`config.mk`:
```
export PLATFORM = asap7
export DESIGN_NAME = switch_reader
export DESIGN_NICKNAME = d
export VERILOG_FILES = /design/src/rtl/switch_reader.sv
export SDC_FILE = /design/constraint.sdc
export NUM_CORES = 1
export LEC_CHECK = 0
export BUFFER_PORTS_ARGS = -buffer_cell BUFx2_ASAP7_75t_R
export CAP_MARGIN = 30
export CORE_MARGIN = 1.2
export CORE_UTILIZATION = 30
export CORNER = BC
export CTS_CLUSTER_DIAMETER = 15
export DETAILED_ROUTE_END_ITERATION = 10
export GPL_TIMING_DRIVEN = 0
export HOLD_SLACK_MARGIN = 10.0
export MAX_ROUTING_LAYER = M5
export REMOVE_ABC_BUFFERS = 1
export SYNTH_ARGS = -nofsm -noshare
export SYNTH_HDL_FRONTEND = slang
export SYNTH_SLANG_ARGS = --single-unit
```
`constraint.sdc`:
```
# times in ps, capacitances in fF
create_clock -name CLK -period 2770 [get_ports CLK]
set_input_delay 277 -clock CLK [delete_from_list [all_inputs] [get_ports CLK]]
set_output_delay 277 -clock CLK [all_outputs]
set_load 1 [all_outputs]
```
`src/rtl/switch_reader.sv`:
```
// switch_reader: memory-mapped reader for 16 slide switches and 5 push-buttons.
// Pins are two-stage synchronized, debounced per input, and button presses are
// captured as sticky events that clear when word 2 is read.
// Optional feature: define SWITCH_IRQ_EN to add the registered IRQ output.
module switch_reader #(
  parameter int unsigned DEBOUNCE_CYCLES = 1000000,
  parameter int unsigned CNT_W           = 20
) (
  input  logic        CLK,
  input  logic        Reset,
  input  logic [15:0] SW,
  input  logic [4:0]  BTN,
  input  logic        RE,
  input  logic [1:0]  A,
`ifdef SWITCH_IRQ_EN
  output logic        IRQ,
`endif
  output logic [31:0] RD
);

  localparam int unsigned NSW  = 16;
  localparam int unsigned NBTN = 5;
  localparam int unsigned NPIN = NSW + NBTN;
  localparam logic [CNT_W-1:0] CNT_MAX = CNT_W'(DEBOUNCE_CYCLES - 1);

  logic [NPIN-1:0]  pins;
  logic [NPIN-1:0]  s1;
  logic [NPIN-1:0]  s2;
  logic [NPIN-1:0]  db;
  logic [CNT_W-1:0] cnt [NPIN];

  logic [NSW-1:0]   sw_db;
  logic [NBTN-1:0]  btn_db;
  logic [NBTN-1:0]  btn_prev;
  logic [NBTN-1:0]  btn_event;
  logic [NBTN-1:0]  rise;
  logic             clr;

  // Buttons occupy the top bits so one loop handles all 21 inputs.
  assign pins   = {BTN, SW};
  assign sw_db  = db[NSW-1:0];
  assign btn_db = db[NPIN-1:NSW];
  assign rise   = btn_db & ~btn_prev;
  assign clr    = RE && (A == 2'd2);

  // Two-flop synchronizer and per-input debounce counters.
  always_ff @(posedge CLK or posedge Reset) begin
    if (Reset) begin
      s1 <= '0;
      s2 <= '0;
      db <= '0;
      for (int i = 0; i < NPIN; i++) cnt[i] <= '0;
    end else begin
      s1 <= pins;
      s2 <= s1;
      for (int i = 0; i < NPIN; i++) begin
        if (s2[i] == db[i]) begin
          cnt[i] <= '0;
        end else if (cnt[i] == CNT_MAX) begin
          db[i]  <= s2[i];
          cnt[i] <= '0;
        end else begin
          cnt[i] <= cnt[i] + CNT_W'(1);
        end
      end
    end
  end

  // Rising-edge capture into sticky events; a read of word 2 clears all but a same-edge rise.
  always_ff @(posedge CLK or posedge Reset) begin
    if (Reset) begin
      btn_prev  <= '0;
      btn_event <= '0;
    end else begin
      btn_prev <= btn_db;
      if (clr) btn_event <= rise;
      else     btn_event <= btn_event | rise;
    end
  end

`ifdef SWITCH_IRQ_EN
  // Interrupt follows any pending event one cycle later.
  always_ff @(posedge CLK or posedge Reset) begin
    if (Reset) IRQ <= 1'b0;
    else       IRQ <= |btn_event;
  end
`endif

  // Read-only register window, combinational on A.
  always_comb begin
    RD = '0;
    case (A)
      2'd0:    RD = {16'b0, sw_db};
      2'd1:    RD = {27'b0, btn_db};
      2'd2:    RD = {27'b0, btn_event};
      default: RD = '0;
    endcase
  end

endmodule

```
-- After elaboration in Yosys (flattened, before gate mapping)
Cells that the tools add are included.
- input port bits: 26
- bits in registers: 493
- output and inout bits: 32
- logic and storage cells: 202
- muxes and demuxes: 44
- eq/ne operators: 44
- reductions and logical operators: 23
- $add $sub $neg: 21
- bitwise logic cells: 24
- operators with widths (cell ; count):
    $mux W20 ; 42
    $add A20 B1 Y20 const B ; 21
    $eq A20 B20 Y1 const B ; 21
    $pmux W16 S3 ; 1
    $reduce_and A2 Y1 ; 21
    $eq A1 B1 Y1 ; 21
    $not A1 Y1 ; 21
    $and A5 B5 Y5 ; 1
    $mux W5 ; 1
    $not A5 Y5 ; 1
    $or A5 B5 Y5 ; 1
    $eq A2 B1 Y1 const B ; 1
    $eq A2 B2 Y1 const B ; 1
    $logic_not A2 Y1 ; 1
    $logic_and A1 B1 Y1 ; 1

-- Longest topological paths before layout
Gate-level depths: netlist (run 1).
- depth after elaboration: 4
- depth in mapped cells: 7
- depth with buffers taken out: 5

-- Worst setup path before layout (run 1)
No wires, ideal clock.
- path type: input to output
- from: in A[1]
- to: out RD[10]
- path buffers: 2
- setup slack: 2134.2 ps
- required time: 2493.0 ps
- cell stages on the path: 4
- arrival time: 358.8 ps
- cell sequence: BUFx2 > OR2x2 > BUFx2 > NOR2x1
- cells in the longest elaborated chain, start to end: 2
- elaborated cells between the ends (all ways): 4
- those cells by class: eq/ne: 2; mux: 1; reduce/logical: 1
- RTL lines (what ; RTL line ; source):
    from (decl) ; 14 ; input logic [1:0] A,
    $eq A2 B2 Y1, or another cell as far along ; 92 ; case (A)
    $pmux W16 S3 * ; 92 ;
    to (decl) ; 18 ; output logic [31:0] RD
Mark *: on every way between the ends. The rest lies on a longest branch, timed or not.

-- Worst setup path after layout (run 1)
- from: in A[1]
- to: out RD[14]
The elaborated chain is that of the path after synthesis.

==> results.txt, run 1 <==
Status = finished, final reports clean
Wl on M2 = 2.412 mm
CP Capture Point = RD[14]
TritonRoute pass-1 iters = 4
Core box area = 1126 um2
Fraction of layout instances using a drive strength above 1 = 17.75%
Layout Utilization = 34.16%
Setup slack, reg-to-reg = 2504 ps
H-tree depth = 1
Adder-cell share of the synthesized area = 0%
Worst r2r src = cnt[342]
Seq/Total Area, Yosys = 54.89%
Area growth syn-to-layout = 13.01%
Startpoint types = primary input
Syn avg cell area = 0.1596 um2
VDD IR max = 0.6808 mV
Xor and xnor area share after synthesis = 5.096%
Reg-to-Reg End = cnt[357]
Path depth of the worst reg2reg path = 5
Simple-gate portion of the synthesized area = 32.44%
Worst-Skew Late Latency = 82 ps
Rows = 124
Leakage power = 168.2 nW
CP Max Fanout = 11
Sum Neg Setup Slack = 0 ps
Die area = 1302 um2
Fin crit share = 24.43%
Post-cts resize count = 0
Yosys cell types = 35
Initial core utilization = 30.23%
Via-to-Cell Ratio = 6.834
Hold Fails Final Rpt = 0
Total number of vias = 20410
Root Driver = BUFx8
Setup CP Type = primary input to output pin
Worst-Margin Slew = 136.1 ps
Placed instance area = 372.9 um2
Antenna cells = 0
Post-synthesis cell count = 2133
Ports = 58
Worst-path clk slew = 14 ps
Worst clock skew = 13.59 ps
Final WL = 5.429 mm
Worst hold slack = 28.13 ps
Worst Path Required = 2493 ps
Die height = 36.09 um
Power per cell area = 1044 nW/um2
Post-DP HPWL = 3.677 mm
Worst rel slew slack = 57.47%
Count of final setup violators = 0
Max-cap violations = 0
RSZ-0062 raised after global routing = no
Total global-route track usage = 6.424%
Seq cells post-synth = 493
Die width = 36.09 um
Largest family of logic cells by synthesized area = simple AND/OR/NAND/NOR gates
Number of global-route vias before repair = 18760
Number of port buffers = 41
Wire length per cell = 1.818 um
CTS tree = done
Fmax = 1478 MHz
GPL Wtd Cong = 0.5733
Max Root-Sink Buffers = 3
DR iter-0 viols = 604
Final Cell Area = 384.8 um2
# nets final = 2684
CP startpoint = A[1]
ANT nets after route = 0
Remaining DRCs = 0
Global-route wire length before repair = 9.009 mm
GRT Residual Overflow = 0
Routed wl M4 = 275 um
Worst hold path type = flip-flop to flip-flop
Post-Syn Area = 340.5 um2
Critical Path End Type = output pin
Worst Path Arrival = 400 ps
Synth Warn # = 1
Compound-cell area share of the yosys netlist = 4.578%
CTS buffer count = 28
Final Max Slew Viols = 0
TritonCTS Sinks = 493
Min Tclk post-route = 676.7 ps
Post-CTS Setup Inserts = 0
Largest net degree at the start of global routing = 58
CTS Hold Buffers Added = 0
M3 wire len = 2.625 mm
-- final cells by class --
class / instances / area, um2
clock buffer: 42 / 10.63
clock inverter: 6 / 1.254
fill: 5304 / 741.6
inverter: 123 / 5.409
multi-input combinational: 1453 / 143.4
sequential: 493 / 186.9
tap: 311 / 9.069
tie: 509 / 22.26
timing repair buffer: 50 / 5.876
-- power breakdown --
part	total, W	internal (W)	switching [W]
Sequential	0.000164	0.000159	0.00000500
Clock	0.000208	0.000111	0.0000975
Combinational	0.0000286	0.00000949	0.0000190
Total	0.000402	0.000280	0.000122
-- state kept, by name, indices dropped and copies added (netlist names) --
register / cells
s1: 21
s2: 21
db: 21
cnt: 420
btn_event: 5
btn_prev: 5
-- metrics by stage --
| stage | setup WS (ps) | instances | power, W |
|---|---|---|---|
| 5_1_grt | 2078 | 2987 | 0.0004171 |
| 6_report | 2093 | 2987 | 0.0004015 |
| 2_1_floorplan | 1544 | 2578 | 0.0001923 |
| 3_5_place_dp | 2084 | 2939 | 0.0001971 |
| 3_3_place_gp | 1186 | 2930 | 0.0001971 |
| 4_1_cts | 2084 | 2987 | 0.0004072 |
-- layout by cell type, fill, tap and decap left out, drive strengths merged, types with 14 or more instances in the layout --
master	count
AND5	14
XOR2	89
BUF	92
OA21	22
AND2	114
AND4	45
TIEHI	493
INV	127
TIELO	16
OR2	99
OR3	153
NOR2	72
XNOR2	19
OR5	49
OAI21	79
DFFASRHQN	493
AND3	300
OR4	101
NAND2	260
-- how the worst min path moves through the flow --
stage	from	end	slack, ps	cells after the start
global route	s1[0]	s2[0]	31	1
floorplan	s1[0]	s2[0]	31	1
detailed placement	s1[13]	s2[13]	31	1
CTS	s1[0]	s2[0]	29	1
finish	s1[1]	s2[1]	28	1
global placement	s1[11]	s2[11]	31	1
-- critical path, stage by stage --
cell,delay [ps]
BUFx2,22
OR2x2,45
NOR2x1,20
BUFx2,19
-- synthesized netlist by cell type --
| cell type | number | area share, % |
|---|---|---|
| NOR2x1 | 72 | 1.9 |
| OR4x1 | 95 | 2.8 |
| OR5x2 | 2 | 0.077 |
| AOI21x1 | 6 | 0.21 |
| BUFx6f | 2 | 0.086 |
| OR5x1 | 47 | 1.6 |
| AND3x2 | 2 | 0.060 |
| OR3x2 | 4 | 0.12 |
| OA31x2 | 1 | 0.064 |
| AO21x1 | 11 | 0.28 |
| AND3x1 | 298 | 7.7 |
| OA211x2 | 12 | 0.41 |
| DFFASRHQNx1 | 493 | 55 |
| AND5x1 | 14 | 0.48 |
| TIEHIx1 | 1 | 0.013 |
| NOR3x1 | 1 | 0.047 |
| OAI21x1 | 79 | 2.7 |
| AND4x1 | 45 | 1.3 |
| NAND2x1 | 260 | 6.7 |
| OR2x4 | 6 | 0.21 |
| OAI22x1 | 5 | 0.21 |
| OR3x1 | 141 | 3.6 |
| XNOR2x1 | 2 | 0.10 |
| AND2x2 | 114 | 2.9 |
| AO32x1 | 1 | 0.034 |
| OA21x2 | 22 | 0.66 |
| XNOR2x2 | 17 | 0.80 |
| BUFx2 | 56 | 1.2 |
| INVx1 | 123 | 1.6 |
| OR4x2 | 6 | 0.21 |
| TIELOx1 | 1 | 0.013 |
| BUFx3 | 4 | 0.10 |
| OR3x4 | 8 | 0.31 |
| XOR2x2 | 89 | 4.2 |
| OR2x2 | 93 | 2.4 |
-- layer usage --
layer / vias up / share of wire (%) / track usage, %
M1: 7858 / - / -
M2: 11930 / 44 / 12.61
M3: 537 / 48 / 9.800
M4: 88 / 5.1 / 0.9448
M5: 0 / 2.1 / 0.7500
M6: 0 / 0 / -
M7: - / 0 / -
-- cell families after synthesis --
kind of cell	Yosys count
and+or+nand+nor	1208
DFF	493
buffers and inverters	185
AOI/OAI and AO/OA	137
xor gates and xnor gates	108
other	2
No activity file was read; power rests on OpenSTA's default activity.
==> run 2: changes to the inputs <==
--- a/config.mk
+++ b/config.mk
@@ -5,6 +5,7 @@
 export SDC_FILE = /design/constraint.sdc
 export NUM_CORES = 1
 export LEC_CHECK = 0
+export ABC_AREA = 1
 export BUFFER_PORTS_ARGS = -buffer_cell BUFx2_ASAP7_75t_R
 export CAP_MARGIN = 30
 export CORE_MARGIN = 1.2
==> constraint.sdc (replaced) <==
# times in ps, capacitances in fF
create_clock -name CLK -period 605 [get_ports CLK]
set_input_delay 60.5 -clock CLK [delete_from_list [all_inputs] [get_ports CLK]]
set_output_delay 60.5 -clock CLK [all_outputs]
set_load 1 [all_outputs]
==> run 2 against run 1 <==
Worst hold slack worse by 9.6 ps. Synthesized area is 26% higher. Clock skew decreased by 3.9 ps. Non-clock buffer count up 87. Worst setup slack worse by 1800 ps. Cell area up 26%. Synthesized cell count is 45% higher. Sequential share of layout area down 9.9 points. Utilization about the same. Clock power rose to 5.0 times the previous value. Via count is 27% higher.
==> results.txt, run 2 <==
TritonRoute pass-1 iters = 4 (unchanged)
Seq cells post-synth = 493 (unchanged)
Yosys cell types = 29 (-17%)
Worst hold slack = 18.57 ps (-9.563 ps)
Post-Place Worst Slack = 295.6 ps (-1789 ps)
Area leader, netlist = DFFASRHQNx1
Placed instance area = 463.5 um2 (+24%)
Seq/Total Area, Yosys = 43.73% (-11 points)
Leakage power = 212.6 nW (+26%)
Post-CTS Setup Inserts = 0 (unchanged)
Largest net degree at the start of global routing = 55 (-5.2%)
Sum Neg Setup Slack = 0 ps (unchanged)
RSZ-0062 raised after global routing = no
GPL Wtd Cong = 0.5924 (+3.3%)
Fmax = 3347 MHz
Worst clock skew = 9.720 ps (-3.869 ps)
Max Root-Sink Buffers = 3 (unchanged)
Area growth syn-to-layout = 13.08% (about the same)
Core box area = 1415 um2 (+26%)
Min Tclk post-route = 298.8 ps
Final WL = 6.981 mm (+29%)
Setup CP Type = primary input to output pin
Top FF cell, synth = DFFASRHQNx1
Final Cell Area = 483.3 um2 (+26%)
Fraction of layout instances using a drive strength above 1 = 14.05% (-3.7 points)
Wire length per cell = 1.700 um (-6.5%)
M3 wire len = 3.464 mm (+32%)
Top-count cell post-synth = NOR2x1
Syn avg cell area = 0.1383 um2 (-13%)
Synth Warn # = 1 (unchanged)
ANT nets after route = 0 (unchanged)
Via-to-Cell Ratio = 6.332 (-7.3%)
DR iter-0 viols = 488 (-19%)
Worst-Margin Slew = 177.0 ps (+40.86 ps)
Fin crit share = 49.39%
Yosys top cell area share = 43.73% (-11 points)
Post-synthesis cell count = 3091 (+45%)
Worst-path clk slew = 13 ps (about the same)
GRT Residual Overflow = 0 (unchanged)
Max reg flops = 420 (unchanged)
Most common cell after layout, fill and taps aside = NOR2x1
Status = finished, final reports clean
Die width = 40.14 um (+11%)
H-tree depth = 1 (unchanged)
Power per cell area = 4018 nW/um2 (+290%)
Total number of vias = 26000 (+27%)
Initial core utilization = 30.21% (about the same)
Top post-synthesis cells by count = NOR2x1, DFFASRHQNx1, NAND2x1
Worst Path Arrival = 238 ps (-161 ps)
Worst-Skew Late Latency = 82 ps (about the same)
Final Max Slew Viols = 0 (unchanged)
DR top layer = M5
Global-route wire length before repair = 11.71 mm (+30%)
VDD IR max = 2.668 mV (+290%)
Worst rel slew slack = 44.70% (-13 points)
Max-cap violations = 0 (unchanged)
Worst Path Required = 545 ps (-1948 ps)
Ys async rst share = 100.0% (unchanged)
Die height = 40.14 um (+11%)
Ports = 58 (unchanged)
Antenna cells = 0 (unchanged)
Die area = 1612 um2 (+24%)
CTS tree = done
Number of port buffers = 41 (unchanged)
Top cells by area, synth = DFFASRHQNx1, NOR2x1, NAND2x1
# nets final = 3760 (+40%)
Startpoint types = primary input
Root Driver = BUFx8
Remaining DRCs = 0 (unchanged)
Routed wl M4 = 282 um (+2.5%)
Most frequent cells in the layout = NOR2x1, DFFASRHQNx1, TIEHIx1
Rows = 139 (+12%)
Post-Syn Area = 427.4 um2 (+26%)
Wl on M2 = 3.102 mm (+29%)
Final WS setup = 306.2 ps (-1787 ps)
TritonCTS Sinks = 493 (unchanged)
Total global-route track usage = 6.770% (+0.35 points)
Critical Path End Type = output pin
Post-DP HPWL = 5.091 mm (+38%)
Number of global-route vias before repair = 24650 (+31%)
CTS buffer count = 30 (+7.1%)
Count of final setup violators = 0 (unchanged)
Hold Fails Final Rpt = 0 (unchanged)
CP Max Fanout = 16 (+5)
Worst hold path type = primary input to async pin
Register with the most flip-flops = cnt
==> run 2: cell count changes after synthesis, sizes merged, moves of 42 or more <==
cell,before,now
NOR2,72,604
AOI21,6,136
NAND3,0,143
OR5,49,0
INV,123,422
AND3,300,191
OR2,99,36
OA21,22,64
XOR2,89,14
NOR3,1,80
OR4,101,2
OR3,153,0
NAND2,260,482
AO21,11,120
==> run 2: logic make-up (layout without fill, tap and decap cells) <==
logic type | count (synthesis) | count (layout) | share of synthesized area, %
simple gates | 1658 | 1658 | 38.66
flops | 493 | 493 | 43.73
buf+inv | 455 | 615 | 4.906
compound gates | 435 | 435 | 10.89
xor+xnor | 48 | 48 | 1.801
other cells | 2 | 509 | 0.02047
==> run 2: report_power, final <==
part / switching, W / internal (W) / total (W)
Sequential: 0.0000172 / 0.000726 / 0.000744
Clock: 0.000478 / 0.000566 / 0.00104
Combinational: 0.000107 / 0.0000467 / 0.000154
==> run 2: per-stage QoR <==
| stage | util [%] | instances | power [W] |
|---|---|---|---|
| 6_report | 34.17 | 4106 | 0.001942 |
| 5_1_grt | 34.17 | 4106 | 0.002021 |
| 4_1_cts | 34.17 | 4106 | 0.001973 |
| 3_5_place_dp | 32.77 | 3964 | 0.0009049 |
| 3_3_place_gp | 32.54 | 3954 | 0.0009041 |
| 2_1_floorplan | - | 3565 | 0.0008810 |
==> run 2: cell type report <==
cell class	instances	area, um2
fill	6736	931.3
multi-input combinational	2141	219.5
sequential	493	186.9
tie	509	22.26
inverter	422	18.57
timing repair buffer	137	12.47
clock buffer	43	11.74
tap	348	10.15
clock inverter	13	1.779
==> run 2: final timing paths <==
| check | startpoint | endpoint | slack (ps) | cells past startpoint |
|---|---|---|---|---|
| hold / removal | Reset | s1[12] | 19 | 3 |
| min in group CLK | SW[6] | s1[6] | 24 | 5 |
| max in group asynchronous | Reset | cnt[276] | 411 | 6 |
| hold reg to reg | s1[5] | s2[5] | 26 | 1 |
| setup reg to reg | cnt[120] | cnt[137] | 404 | 6 |
| setup / recovery | A[1] | RD[3] | 306 | 4 |
==> run 2: critical path, stage by stage <==
cell and delay (ps):
BUFx2 22, NOR2x1 68, AO221x1 53, BUFx2 19
==> run 2: what timing repair did <==
| action | in CTS | in global routing |
|---|---|---|
| gates resized for setup | 0 | 0 |
| endpoints found under the hold margin | 61 | 0 |
| hold buffers | 86 | 0 |
==> run 2: metal layers <==
layer	track usage, %	up-vias
M5	0.8441	0
M4	0.6399	83
M1	-	10510
M3	10.75	524
M6	-	0
M2	13.04	14880
M7	-	-
==> run 3: changes to the inputs <==
==> constraint.sdc (replaced) <==
# times in ps, capacitances in fF
create_clock -name CLK -period 310 [get_ports CLK]
set_input_delay 31 -clock CLK [delete_from_list [all_inputs] [get_ports CLK]]
set_output_delay 31 -clock CLK [all_outputs]
set_load 1 [all_outputs]
==> run 3 against run 2 <==
Clock-buffer cell count unchanged. Die area unchanged. Worst hold slack got worse by 2.3 ps. Combinational power increased by 100%.
==> results.txt, run 3 (synthesis results as in run 2) <==
Worst Path Required = 279 ps (-265 ps)
Path depth of the worst reg2reg path = 6 (unchanged)
Root Driver = BUFx8
Worst-path clk slew = 14 ps (about the same)
# nets final = 3816 (+1.5%)
Worst hold path type = primary input to flip-flop
Routed wl M4 = 288 um (+2.1%)
M3 wire len = 3.509 mm (+1.3%)
Ports = 58 (unchanged)
Number of port buffers = 41 (unchanged)
Final Cell Area = 487.4 um2 (+0.84%)
ANT nets after route = 0 (unchanged)
H-tree depth = 1 (unchanged)
RSZ-0062 raised after global routing = no
CTS buffer count = 30 (unchanged)
Die height = 40.14 um (unchanged)
Min Tclk post-route = 251.2 ps
Most frequent cells in the layout = NOR2x1, DFFASRHQNx1, TIEHIx1
Max incr delay on CP = 69 ps (about the same)
CP Capture Point = RD[3]
Worst path top cell family by delay = simple AND/OR/NAND/NOR gates
Worst clock skew = 9.425 ps (-0.2950 ps)
Leakage power = 215.1 nW (+1.2%)
Final WL = 7.040 mm (+0.85%)
Worst Path Arrival = 220 ps (-18 ps)
Startpoint types = primary input
Global-route wire length before repair = 11.80 mm (+0.73%)
Setup slack, reg-to-reg = 109 ps (-295 ps)
Most common cell after layout, fill and taps aside = NOR2x1
Post-DP HPWL = 5.091 mm (unchanged)
Crit path max-delay cell type = NOR2x1
GRT Residual Overflow = 0 (unchanged)
TritonRoute pass-1 iters = 4 (unchanged)
Worst r2r src = cnt[280]
Worst rel slew slack = 43.89% (-0.81 points)
Die width = 40.14 um (unchanged)
Largest net degree at the start of global routing = 55 (unchanged)
CTS tree = done
Wl on M2 = 3.109 mm (+0.23%)
Final Max Slew Viols = 0 (unchanged)
Fin crit share = 81.03%
Number of global-route vias before repair = 24940 (+1.2%)
Core box area = 1415 um2 (unchanged)
Count of final setup violators = 0 (unchanged)
Fraction of layout instances using a drive strength above 1 = 15.31% (+1.3 points)
Power per cell area = 7809 nW/um2 (+94%)
Post-CTS Setup Inserts = 0 (unchanged)
Critical Path End Type = output pin
Total global-route track usage = 6.820% (+0.051 points)
Placed instance area = 463.5 um2 (unchanged)
Total number of vias = 26330 (+1.3%)
Max-cap violations = 0 (unchanged)
Worst-Margin Slew = 179.6 ps (+2.600 ps)
GPL Wtd Cong = 0.5924 (unchanged)
Max Root-Sink Buffers = 3 (unchanged)
Status = finished, final reports clean
Setup CP Type = primary input to output pin
Die area = 1612 um2 (unchanged)
TritonCTS Sinks = 493 (unchanged)
Layout Utilization = 34.46% (+0.29 points)
CP startpoint = A[1]
Hold Fails Final Rpt = 0 (unchanged)
Crit. path cell count = 5 (+1)
Initial core utilization = 30.21% (unchanged)
Area growth syn-to-layout = 14.04%
Remaining DRCs = 0 (unchanged)
Buffers & Inverters on Critical Path = 3 (+1)
Rows = 139 (unchanged)
Via-to-Cell Ratio = 6.327 (about the same)
Most Frequent Cell on Critical Path = BUFx2
Fmax = 3981 MHz
Wire length per cell = 1.691 um (-0.51%)
Worst-Skew Late Latency = 81 ps (about the same)
Critical-path cell list = BUFx2 > BUFx2 > NOR2x1 > AO221x1 > BUFx2
Max reg flops = 420 (unchanged)
Reg-to-Reg End = cnt[294]
Antenna cells = 0 (unchanged)
CP Max Fanout = 16 (unchanged)
Sum Neg Setup Slack = 0 ps (unchanged)
DR iter-0 viols = 468 (-4.1%)
Register with the most flip-flops = cnt
VDD IR max = 5.208 mV (+95%)
run 3: cell types whose count changed in the layout (fill, tap and decap cells not counted):
cell | previous run | this run
BUFx2 | 128 | 184
run 3: where the power goes:
part	switching, W	total (W)	leakage (nW)	internal [W]
sequential	0.0000336	0.00145	50.3	0.00142
clock	0.000936	0.00204	12.7	0.00110
combinational	0.000212	0.000314	152	0.000102
run 3: worst min-delay path: cells and delay by family:
kind                   cells  cell delay [ps]
AOI/OAI and AO/OA          1               17
buffers and inverters      3               48
and+or+nand+nor            1                9
run 3: routing by layer:
metal / share of wire, % / GRT usage [%]
M3: 50 / 10.89
M6: 0 / -
M2: 44 / 13.08
M5: 1.9 / 0.8490
M4: 4.1 / 0.6399
M7: 0 / -
run 3: repair_timing:
action | CTS | global route
setup endpoints to repair | 0 | 0
resized for setup | 0 | 0
hold endpoints to repair | 75 | 0
hold buffers | 142 | 0
run 3: stage by stage:
step           worst slack [ps]  total power [W]  cells  hold WS (ps)
2_1_floorplan            -669.7         0.001719   3565         21.03
3_3_place_gp              -1040         0.001764   3954         31.18
3_5_place_dp              59.61         0.001766   3964         31.06
4_1_cts                   48.05         0.003866   4162         10.19
5_1_grt                   44.39         0.003959   4162         11.18
6_report                  58.80         0.003806   4162         16.25
run 3: layout make-up:
class / count / area (um2)
clock buffer: 43 / 11.74
clock inverter: 13 / 1.779
fill: 6745 / 927.2
inverter: 422 / 18.57
multi-input combinational: 2141 / 219.5
sequential: 493 / 186.9
tap: 348 / 10.15
tie: 509 / 22.26
timing repair buffer: 193 / 16.55
run 3: worst min-delay path by stage:
stage | startpoint | endpoint | slack (ps) | cells past startpoint
floorplan | SW[0] | s1[0] | 21 | 0
global placement | s1[13] | s2[13] | 31 | 1
detailed placement | s1[12] | s2[12] | 31 | 1
CTS | RE | btn_event[1] | 10 | 6
global route | SW[15] | s1[15] | 11 | 7
finish | A[1] | btn_event[4] | 16 | 5
